## src/rtl/bcd_counter_if.sv

```systemverilog
// Handshake/bus bundle between a BCD counter and whatever drives/observes it.
// The master side supplies count/load controls; the slave side is the counter.
interface bcd_counter_if #(
  parameter int DIGITS = 2
);
  logic                  en;
  logic                  up;
  logic                  load;
  logic [4*DIGITS-1:0]   load_val;
  logic [4*DIGITS-1:0]   bcd;
  logic                  tc;
  logic                  load_err;
  logic                  wrapped;

  modport master (
    output en, up, load, load_val,
    input  bcd, tc, load_err, wrapped
  );

  modport slave (
    input  en, up, load, load_val,
    output bcd, tc, load_err, wrapped
  );
endinterface

```

## src/rtl/bcd_counter.sv

```systemverilog
// N-digit BCD up/down counter with validated parallel load. Every digit is
// kept in 0..9; a load containing any A..F digit is dropped and flagged.

module bcd_digit (
  input  logic [3:0] d,
  input  logic       ci,
  input  logic       up,
  output logic [3:0] nxt,
  output logic       co
);
  // ci is the carry (up) or borrow (down) arriving from the digit below
  always_comb begin
    nxt = d;
    co  = 1'b0;
    if (ci) begin
      if (up) begin
        co  = (d == 4'd9);
        nxt = co ? 4'd0 : d + 4'd1;
      end else begin
        co  = (d == 4'd0);
        nxt = co ? 4'd9 : d - 4'd1;
      end
    end
  end
endmodule

module bcd_counter #(
  parameter int DIGITS = 2
) (
  input  logic          clk,
  input  logic          rst,
  bcd_counter_if.slave  bus
);
  logic [DIGITS-1:0][3:0] bcd_q, bcd_d;
  logic [DIGITS-1:0][3:0] cnt_nxt;
  logic [DIGITS-1:0][3:0] ld;
  logic [DIGITS:0]        chain;
  logic                   wrapped_q, wrapped_d;
  logic                   load_err_q, load_err_d;
  logic                   load_ok, all9, all0;

  assign ld       = bus.load_val;
  assign chain[0] = 1'b1;

  for (genvar g = 0; g < DIGITS; g++) begin : g_dig
    bcd_digit u_dig (
      .d   (bcd_q[g]),
      .ci  (chain[g]),
      .up  (bus.up),
      .nxt (cnt_nxt[g]),
      .co  (chain[g+1])
    );
  end

  always_comb begin
    load_ok = 1'b1;
    all9    = 1'b1;
    all0    = 1'b1;
    for (int k = 0; k < DIGITS; k++) begin
      if (ld[k] > 4'd9)     load_ok = 1'b0;
      if (bcd_q[k] != 4'd9) all9    = 1'b0;
      if (bcd_q[k] != 4'd0) all0    = 1'b0;
    end
  end

  // Rejected loads still consume the cycle: no count happens alongside them
  always_comb begin
    bcd_d      = bcd_q;
    wrapped_d  = wrapped_q;
    load_err_d = 1'b0;
    if (bus.load) begin
      if (load_ok) begin
        bcd_d     = ld;
        wrapped_d = 1'b0;
      end else begin
        load_err_d = 1'b1;
      end
    end else if (bus.en) begin
      bcd_d = cnt_nxt;
      if (chain[DIGITS]) wrapped_d = 1'b1;
    end
  end

  always_ff @(posedge clk or posedge rst) begin
    if (rst) begin
      bcd_q      <= '0;
      wrapped_q  <= 1'b0;
      load_err_q <= 1'b0;
    end else begin
      bcd_q      <= bcd_d;
      wrapped_q  <= wrapped_d;
      load_err_q <= load_err_d;
    end
  end

  assign bus.bcd      = bcd_q;
  assign bus.wrapped  = wrapped_q;
  assign bus.load_err = load_err_q;
  // Gated by rst so a cascaded stage never sees a spurious enable in reset
  assign bus.tc = ~rst & bus.en & ~bus.load & (bus.up ? all9 : all0);
endmodule

```

## src/flat_wrapper.sv

```systemverilog
// flat-port wrapper written by rule: the top's interface ports become plain ports
module bcd_counter_flat 
#(
  parameter int DIGITS = 2
)
  (clk, rst, bus_en, bus_up, bus_load, bus_load_val, bus_bcd, bus_tc, bus_load_err, bus_wrapped);
  bcd_counter_if #(.DIGITS(DIGITS)) bus_i ();
  input  logic clk;
  input  logic rst;
  input wire logic [$bits(bus_i.en)-1:0] bus_en;
  input wire logic [$bits(bus_i.up)-1:0] bus_up;
  input wire logic [$bits(bus_i.load)-1:0] bus_load;
  input wire logic [$bits(bus_i.load_val)-1:0] bus_load_val;
  output wire logic [$bits(bus_i.bcd)-1:0] bus_bcd;
  output wire logic [$bits(bus_i.tc)-1:0] bus_tc;
  output wire logic [$bits(bus_i.load_err)-1:0] bus_load_err;
  output wire logic [$bits(bus_i.wrapped)-1:0] bus_wrapped;
  assign bus_i.en = bus_en;
  assign bus_i.up = bus_up;
  assign bus_i.load = bus_load;
  assign bus_i.load_val = bus_load_val;
  assign bus_bcd = bus_i.bcd;
  assign bus_tc = bus_i.tc;
  assign bus_load_err = bus_i.load_err;
  assign bus_wrapped = bus_i.wrapped;
  bcd_counter #(.DIGITS(DIGITS)) u_core (.clk(clk), .rst(rst), .bus(bus_i));
endmodule
```

## config.mk

```make
export PLATFORM = asap7
export DESIGN_NAME = bcd_counter_flat
export DESIGN_NICKNAME = d
export VERILOG_FILES = /design/src/rtl/bcd_counter_if.sv /design/src/rtl/bcd_counter.sv /design/src/flat_wrapper.sv
export SDC_FILE = /design/constraint.sdc
export NUM_CORES = 1
export LEC_CHECK = 0
export BUFFER_PORTS_ARGS = -buffer_cell BUFx2_ASAP7_75t_R
export CELL_PAD_IN_SITES_DETAIL_PLACEMENT = 0
export CELL_PAD_IN_SITES_GLOBAL_PLACEMENT = 1
export CORE_ASPECT_RATIO = 0.8
export CORE_MARGIN = 1.5
export CORE_UTILIZATION = 41
export CORNER = BC
export DETAILED_ROUTE_END_ITERATION = 12
export PLACE_DENSITY = 0.88
export SLEW_MARGIN = 10
export SYNTH_ARGS = -nofsm -noshare
export SYNTH_HDL_FRONTEND = slang
export SYNTH_SLANG_ARGS = --single-unit
```

## constraint.sdc

```tcl
# times in ps, capacitances in fF
create_clock -name clk -period 210 [get_ports clk]
set_input_delay 0 -clock clk [delete_from_list [all_inputs] [get_ports clk]]
set_output_delay 0 -clock clk [all_outputs]
set_load 5 [all_outputs]
```

# After elaboration in Yosys (flattened, before gate mapping)
# Cells that the tools add are included.
[word_totals] regBits=10 latchBits=0 ram_bits=0 mem_bits_ro=0 mem_count=0
[op_classes] n_addsub=4 n_mul=0 div_mod_pow=0 order_cmp=2 eq_ne=5 n_shift=0 n_mux=26 bitwise=5 reduce_logical=10
[op_table] cell="$mux 4" count=7
[op_table] cell="$mux 8" count=3
[op_table] cell="$mux 1" count=16
[op_table] cell="$add 4x1->4 const B" count=2
[op_table] cell="$eq 4x4->1 const B" count=2
[op_table] cell="$gt 4x4->1 const B" count=2
[op_table] cell="$logic_not 4->1" count=2
[op_table] cell="$ne 4x4->1 const B" count=2
[op_table] cell="$reduce_bool 4->1" count=2
[op_table] cell="$sub 4x1->4 const B" count=2
[op_table] cell="$reduce_and 3->1" count=2
[op_table] cell="$reduce_bool 2->1" count=3
[op_table] cell="$and 1x1->1" count=3
[op_table] cell="$ne 2x1->1 const B" count=1
[op_table] cell="$not 1->1" count=2
[op_table] cell="$reduce_and 2->1" count=1

# Longest topological paths before layout
# Gate-level depths: netlist (run 1).
[logic_depth] depth_word=6 mapped_depth=7 mapped_depth_nobuf=6

# Cells and area by module
# Synthesis (run 1) repeated with hierarchy kept, for this count alone.
[unflattened] hier_cells=144 area_unflattened_um2=16.228
[modules_own_cells] module="bcd_counter" instances=1 cells_per_inst=72 area_each_um2=8.996
[modules_own_cells] module="bcd_digit" instances=2 cells_per_inst=36 area_each_um2=3.616

# Least setup slack after synthesis (run 1)
# Ideal clock, no wire load.
[synth_path] kind="register to register" startpoint="reg u_core.bcd_q (netlist bit u_core.bus.bcd[3])" endpoint="reg u_core.wrapped_q (netlist: u_core.bus.wrapped)" setup_time_ps=14.7 t_arrival_ps=170.4 required_ps=195.3 path_slack_ps=24.9 stages_incl_launch_ff=7 path_buffers=0 synth_period_minus_slack_ps=185.1 cell_sequence="DFFASRHQNx1 > INVx2 > AND3x1 > OA21x2 > AND4x1 > AO21x1 > OA21x2"
[synth_between] elab_chain_len=5
[synth_rtl] element="start, declared" line="bcd_counter.sv:34" source="logic [DIGITS-1:0][3:0] bcd_q, bcd_d;"
[synth_rtl] element="start signal, assigned" line="bcd_counter.sv:86" source="bcd_q <= '0;"
[synth_rtl] element="start signal, assigned" line="bcd_counter.sv:90" source="bcd_q <= bcd_d;"
[synth_rtl] element="$eq 4x4->1 or $logic_not 4->1 (tied branches)" line="bcd_counter.sv:17, bcd_counter.sv:20"
[synth_rtl] element="$mux 1 *" line="bcd_counter.sv:16" source="if (up) begin"
[synth_rtl] element="$mux 1 *" line="bcd_counter.sv:15" source="if (ci) begin"
[synth_rtl] element="$reduce_bool 2->1 (no source line) *"
[synth_rtl] element="$reduce_and 3->1 (no source line) *"
[synth_rtl] element="end signal, assigned" line="bcd_counter.sv:91" source="wrapped_q <= wrapped_d;"
[synth_rtl] element="end, declared" line="bcd_counter.sv:38" source="logic wrapped_q, wrapped_d;"
# Mark *: on every way between the ends. The rest lies on a longest branch, timed or not.
# A chain may end at the register's enable or synchronous reset.

# Worst setup path after layout (run 1)
[layout_path] startpoint="reg u_core.bcd_q (netlist bit u_core.bus.bcd[1])" endpoint="out bus_tc"
[layout_between] elab_chain_len=5
[layout_rtl] element="$ne 4x4->1 or $reduce_bool 4->1 (tied branches)" line="bcd_counter.sv:61, bcd_counter.sv:62"
[layout_rtl] element="$mux 1 (on tied branches) (2 in a row)" line="bcd_counter.sv:61, bcd_counter.sv:62"
[layout_rtl] element="$mux 1 *" line="bcd_counter.sv:100" source="assign bus.tc = ~rst & bus.en & ~bus.load & (bus.up ? all9 : all0);"
[layout_rtl] element="$and 1x1->1 *" line="bcd_counter.sv:100"
[layout_rtl] element="end, declared" line="flat_wrapper.sv:15" source="output wire logic [$bits(bus_i.tc)-1:0] bus_tc;"
# Marked as above.

==> run_results.csv, run 1 <==
group,metric,value,unit
cells_and_area,n_antenna_cell,0,
critical_path,r2r-end,"u_core.bus.bcd[3]$_DFFE_PP0P_",
sta,worst_pin_slew,70.6,ps
power,p_per_area,22500,nW/um^2
clocking,cts_resized,0,
critical_path,crit_buf_inv,1,
power,ir_drop,0.00360,V
hold_path,min_path_type,"in2reg",
clocking,path_clk_slew,16,ps
critical_path,crit_top_cell,"AND3x1",
route,routed.top_layer,"M5",
sta,period_share,95.8,%
route,drt_first_pass_iters,3,
outcome,status,"complete, no violations",
critical_path,critical_path.top_delay_family,"simple AND/OR/NAND/NOR gates",
sta,report.final.slew_viol_count,0,
route,m4_length,29,um
cells_and_area,nets,160,
critical_path,worstSetupStartpointType,"register",
clocking,clk_path_buf_depth,2,
logic_synthesis,ys_types,27,
route,final_antenna_net_count,0,
sta,fin_skew,2.03,ps
sta,hold_viol,0,
logic_synthesis,synthCells,106,
power,p_leak,8.89,nW
logic_synthesis,async_flop_share,100,%
critical_path,crit_start,"u_core.bus.bcd[1]$_DFFE_PP0P_",
critical_path,path_max_fanout,7,
logic_synthesis,synth_ff_type,"DFFASRHQNx1",
route,drt_wl_total,298,um
placement,place.port_buffers,23,
floorplanning,die_x,9.26,um
critical_path,critical_path_required,210,ps
floorplanning,pin_count,24,
sta,timing.fmax,4970,MHz
route,vias,1106,
grt,grt_first_pass_wirelength,487,um
route,dr.first_iter.drc_count,37,
floorplanning,core_area,30.2,sq um
sta,fin_tns_setup,0,ps
route,wl_per_cell,1.64,um
cells_and_area,final_cell_mix,"BUFx2, DFFASRHQNx1, TIEHIx1, OA21x2, OA211x2",
sta,max_slew_margin,77.9,%
grt,track_usage,5.02,%
sta,setup_viol,0,
critical_path,criticalPathCategory,"reg2out",
grt,grt_pass1_vias,1044,
floorplanning,die_h,8.01,um
logic_synthesis,avgSynthCellArea,0.121,sq um
clocking,numCtsBuffers,3,
critical_path,cp.depth,5,
critical_path,crit_arrival,201,ps
critical_path,max_stage_delay,62,ps
clocking,cts_root_buf,"BUFx2",
route,wl_m3,137,um
sta,layout_setup_ws,8.72,ps
cells_and_area,syn2layout_area_growth,28.8,%
cells_and_area,seq_area,3.79,sq um
cells_and_area,fill_cells,174,
logic_synthesis,synthesis.area,12.8,sq um
logic_synthesis,ys_ff_latch,10,
critical_path,r2r_slack,19,ps
power,p_clk_share,18.3,%
critical_path,cp-endpoint,"bus_tc",
clocking,cts.sinks,10,
power,switching_share,41.1,%
floorplanning,rows,18,
power,p_switching,0.153,mW
clocking,htreeDepth,1,
floorplanning,design.die.area,74.1,sq um
placement,place_congestion,0.479,
grt,grt_overflow,0,
power,cellInternalPower,0.219,mW
route,routed_via_density,6.08,
critical_path,crit_path_top_delay_cell,"DFFASRHQNx1",
clocking,clock_latency,30,ps
route,drt-m2-wl,113,um
critical_path,r2r_cells,7,
critical_path,crit-reg2reg-launch,"u_core.bus.bcd[0]$_DFFE_PP0P_",
power,pwr-share-seq,28.1,%
run,cap_violations,0,
floorplanning,initial_core_util,42.6,%
critical_path,path_cells,"AND3x1 > OA21x2 > AND4x1 > AND3x1 > BUFx2",
sta,grt_setup_unrepaired,"false",
cells_and_area,multi_input_area,7.46,sq um
route,drcViolationCount,0,
grt,grt_max_degree,14,
clocking,cts_tree,"built",
sta,period_minus_slack,201,ps
critical_path,endpoint_kind,"output port",
cells_and_area,drive_above_1_share,50.0,%
cells_and_area,layout_commonest_cell,"BUFx2",
logic_synthesis,yosysWarnings,1,
placement,place.detailed.hpwl,227,um
logic_synthesis,seq_area_frac_synth,29.5,%
placement,post-place-ws,22.2,ps
power,p_comb_share,53.6,%
## cells by family after synthesis
kind of cell | after synthesis | share of synthesized area, %
compound gates | 33 | 28.6
xor+xnor | 4 | 5.11
buf+inv | 23 | 12.0
flops | 10 | 29.5
other cells | 1 | 0.341
simple gates | 35 | 24.4
## power by group through the flow
stage / Sequential, mW / Combinational [mW] / Clock (mW)
after floorplan: 0.0896 / 0.179 / 0
after global placement: 0.110 / 0.183 / 0
after detailed placement: 0.110 / 0.185 / 0
after CTS: 0.106 / 0.194 / 0.0687
after global routing: 0.106 / 0.207 / 0.0722
final: 0.105 / 0.199 / 0.0679
## worst min-delay path by stage
stage / startpoint / cells after the start / endpoint
after global routing: bus_load_val[3] / 3 / u_core.bus.bcd[3]$_DFFE_PP0P_
after detailed placement: rst / 2 / u_core.bus.bcd[7]$_DFFE_PP0P_
after global placement: rst / 2 / u_core.bus.bcd[4]$_DFFE_PP0P_
after floorplan: rst / 1 / u_core.bus.bcd[0]$_DFFE_PP0P_
final: bus_load_val[3] / 3 / u_core.bus.bcd[3]$_DFFE_PP0P_
after CTS: bus_load_val[1] / 3 / u_core.bus.bcd[1]$_DFFE_PP0P_
## layout make-up
class	instances	area share (%)
multi-input combinational	72	45.1
inverter	14	4.32
sequential	10	22.9
tie	10	2.64
timing repair buffer	36	16.3
tap	36	6.34
clock buffer	4	2.38
## metrics by stage
step | instances | hold WS [ps] | cell area, sq um | power (mW) | utilization, %
global placement | 167 | 15.3 | 15.3 | 0.293 | 50.7
floorplan | 115 | -0.922 | 13.2 | 0.269 | -
detailed placement | 167 | 16.2 | 15.3 | 0.295 | 50.7
CTS | 179 | 1.07 | 16.3 | 0.368 | 54.0
finish | 182 | 3.24 | 16.5 | 0.372 | 54.8
global route | 182 | 1.60 | 16.5 | 0.385 | 54.8
## state kept, by name (all words and copies together), names as in the netlist
name and flops:
u_core.bus.bcd 8, u_core.bus.load_err 1, u_core.bus.wrapped 1
## synth_stat cells, types with 2 or more instances
library cell,n,share of area (%)
AND2x2,3,2.0
AND3x1,8,5.4
AO21x1,3,2.0
BUFx2,5,2.8
BUFx3,2,1.4
BUFx6f,2,2.3
DFFASRHQNx1,10,30
INVx1,8,2.7
INVx2,5,2.3
NAND2x1,6,4.1
NOR2x1,5,3.4
OA211x2,9,8.2
OA21x2,9,7.2
OAI21x1,7,6.4
OR3x1,8,5.4
OR4x1,3,2.4
XOR2x2,3,3.7
## routing by layer
| metal | global-route usage [%] | vias to the layer above |
|---|---|---|
| M7 | 0 | - |
| M1 | - | 432 |
| M3 | 9.08 | 67 |
| M4 | 1.67 | 18 |
| M6 | 0 | 0 |
| M5 | 2.80 | 0 |
| M2 | 11.1 | 589 |
## timing repair
item	CTS	global route
endpoints found under the setup margin	1	1
hold endpoints to repair	14	1
setup buffers	1	2
hold buffers	7	1
## tightest hold or removal path, stage by stage
cell     delay, ps
BUFx2           11
OA211x2         21
AO21x2          14
No activity file was read; power rests on OpenSTA's default activity.
==> inputs of run 2 (changes only) <==
- CORE_ASPECT_RATIO: 0.8 -> 1.5
==> run 2 against run 1 <==
Register-to-register slack is essentially flat. Setup slack gained 1.3 ps. Critical path depth is the same. Highest routed layer unchanged. Final cell count grew 6.6%. Critical endpoint unchanged. Critical path type unchanged. Non-clock buffer count is the same.
==> run_results.csv, run 2 (same netlist as run 1, synthesis figures left out) <==
group,metric,value,unit
grt,grt_overflow,0,
floorplanning,core_area,29.4,sq um
run,cap_violations,0,
clocking,clock_latency,29,ps
floorplanning,die_h,9.86,um
power,ir_drop,0.00714,V
placement,place.detailed.hpwl,238,um
critical_path,crit_arrival,200,ps
route,vias,1087,
placement,place.port_buffers,23,
cells_and_area,final_area,16.9,sq um
critical_path,endpoint_kind,"output port",
route,wl_per_cell,1.51,um
cells_and_area,nets,160,
sta,fin_skew,1.43,ps
cells_and_area,fill_cells,183,
cells_and_area,largest_reg_flops,8,
cells_and_area,layout_commonest_cell,"BUFx2",
sta,hold_viol,0,
clocking,cts.sinks,10,
critical_path,max_stage_delay,61,ps
critical_path,critical_path_required,210,ps
grt,grt_first_pass_wirelength,482,um
clocking,clk_path_buf_depth,2,
grt,grt_pass1_vias,1116,
placement,detailed_place.area,15.6,sq um
sta,period_share,95.2,%
route,routed_via_density,5.60,
floorplanning,die_x,7.57,um
placement,place_congestion,0.534,
critical_path,crit_path_top_delay_cell,"DFFASRHQNx1",
critical_path,critical_path.top_delay_family,"simple AND/OR/NAND/NOR gates",
sta,period_minus_slack,200,ps
cells_and_area,final_cell_mix,"BUFx2, DFFASRHQNx1, TIEHIx1, OA21x2, OA211x2",
sta,worst_pin_slew,69.8,ps
route,drcViolationCount,0,
route,final_antenna_net_count,0,
route,drt_first_pass_iters,3,
grt,grt_max_degree,14,
critical_path,path_cells,"AND3x1 > OA21x2 > AND4x1 > AND3x1 > BUFx2",
clocking,cts_tree,"built",
clocking,cts_resized,0,
floorplanning,initial_core_util,43.7,%
cells_and_area,drive_above_1_share,50.0,%
clocking,numCtsBuffers,3,
clocking,htreeDepth,1,
critical_path,criticalPathCategory,"reg2out",
floorplanning,pin_count,24,
sta,timing.fmax,5000,MHz
route,dr.first_iter.drc_count,37,
power,p_leak,8.91,nW
floorplanning,design.die.area,74.6,sq um
critical_path,crit_top_cell,"AND3x1",
sta,grt_setup_unrepaired,"false",
sta,setup_viol,0,
clocking,cts_root_buf,"BUFx2",
cells_and_area,syn2layout_area_growth,31.7,%
clocking,path_clk_slew,15,ps
route,drt_wl_total,292,um
sta,max_slew_margin,78.2,%
grt,track_usage,4.83,%
outcome,status,"complete, no violations",
hold_path,min_path_type,"in2reg",
floorplanning,rows,24,
sta,fin_tns_setup,0,ps
cells_and_area,seq_area,3.79,sq um
sta,report.final.slew_viol_count,0,
power,p_per_area,22000,nW/um^2
critical_path,path_max_fanout,7,
cells_and_area,multi_input_area,7.46,sq um
critical_path,crit_buf_inv,1,
cells_and_area,n_antenna_cell,0,
critical_path,worstSetupStartpointType,"register",
[run 2: cell types whose count changed in the layout (fill, tap and decap cells not counted)]
cell | previous run | this run
BUFx3 | 5 | 6
BUFx2 | 34 | 33
[run 2: final timing paths]
kind                                           startpoint                        endpoint  slack [ps]  depth (start not counted)
max                         u_core.bus.bcd[1]$_DFFE_PP0P_                          bus_tc          10                          5
min                                       bus_load_val[1]   u_core.bus.bcd[1]$_DFFE_PP0P_           3                          3
max reg2reg                 u_core.bus.bcd[0]$_DFFE_PP0P_   u_core.bus.bcd[1]$_DFFE_PP0P_          19                          6
min reg2reg                u_core.bus.wrapped$_DFFE_PP0P_  u_core.bus.wrapped$_DFFE_PP0P_          57                          3
max in group asynchronous                             rst   u_core.bus.bcd[4]$_DFFE_PP0P_         190                          4
min in group asynchronous                             rst   u_core.bus.bcd[2]$_DFFE_PP0P_           7                          4
[run 2: stage by stage]
step	util, %	total power [mW]	std cells	worst slack (ps)	hold WS [ps]
after detailed placement	53.0	0.293	178	21.6	15.1
after global routing	57.5	0.384	194	3.91	2.03
after floorplan	-	0.269	115	24.9	-0.922
after global placement	53.0	0.292	178	23.5	15.6
after CTS	56.4	0.367	190	1.83	0.517
final	57.5	0.372	194	10.0	3.41
[run 2: cell type report]
cell class,count,area share (%)
Sequential cell,10,22.4
Multi-Input combinational cell,72,44.1
Tie cell,10,2.59
Inverter,14,4.22
Tap cell,48,8.28
Clock buffer,4,2.33
Timing Repair Buffer,36,16.0
[run 2: metal layers]
layer	routed length [um]	GRT usage, %
M2	91	8.12
M3	163	11.5
M4	29	2.14
M5	8	1.25
M6	0	0
M7	0	0
[run 2: tightest hold or removal path, stage by stage]
cell     delay (ps)
BUFx2            11
OA211x2          21
AO21x1           13
[run 2: power by group]
group          switching (mW)  internal, mW
clock                  0.0257        0.0404
sequential             0.0253        0.0798
combinational           0.101         0.100
[run 2: timing repair]
action / CTS / global route
setup buffers: 2 / 3
endpoints found under the hold margin: 13 / 1
hold buffers: 6 / 1
endpoints found under the setup margin: 1 / 1
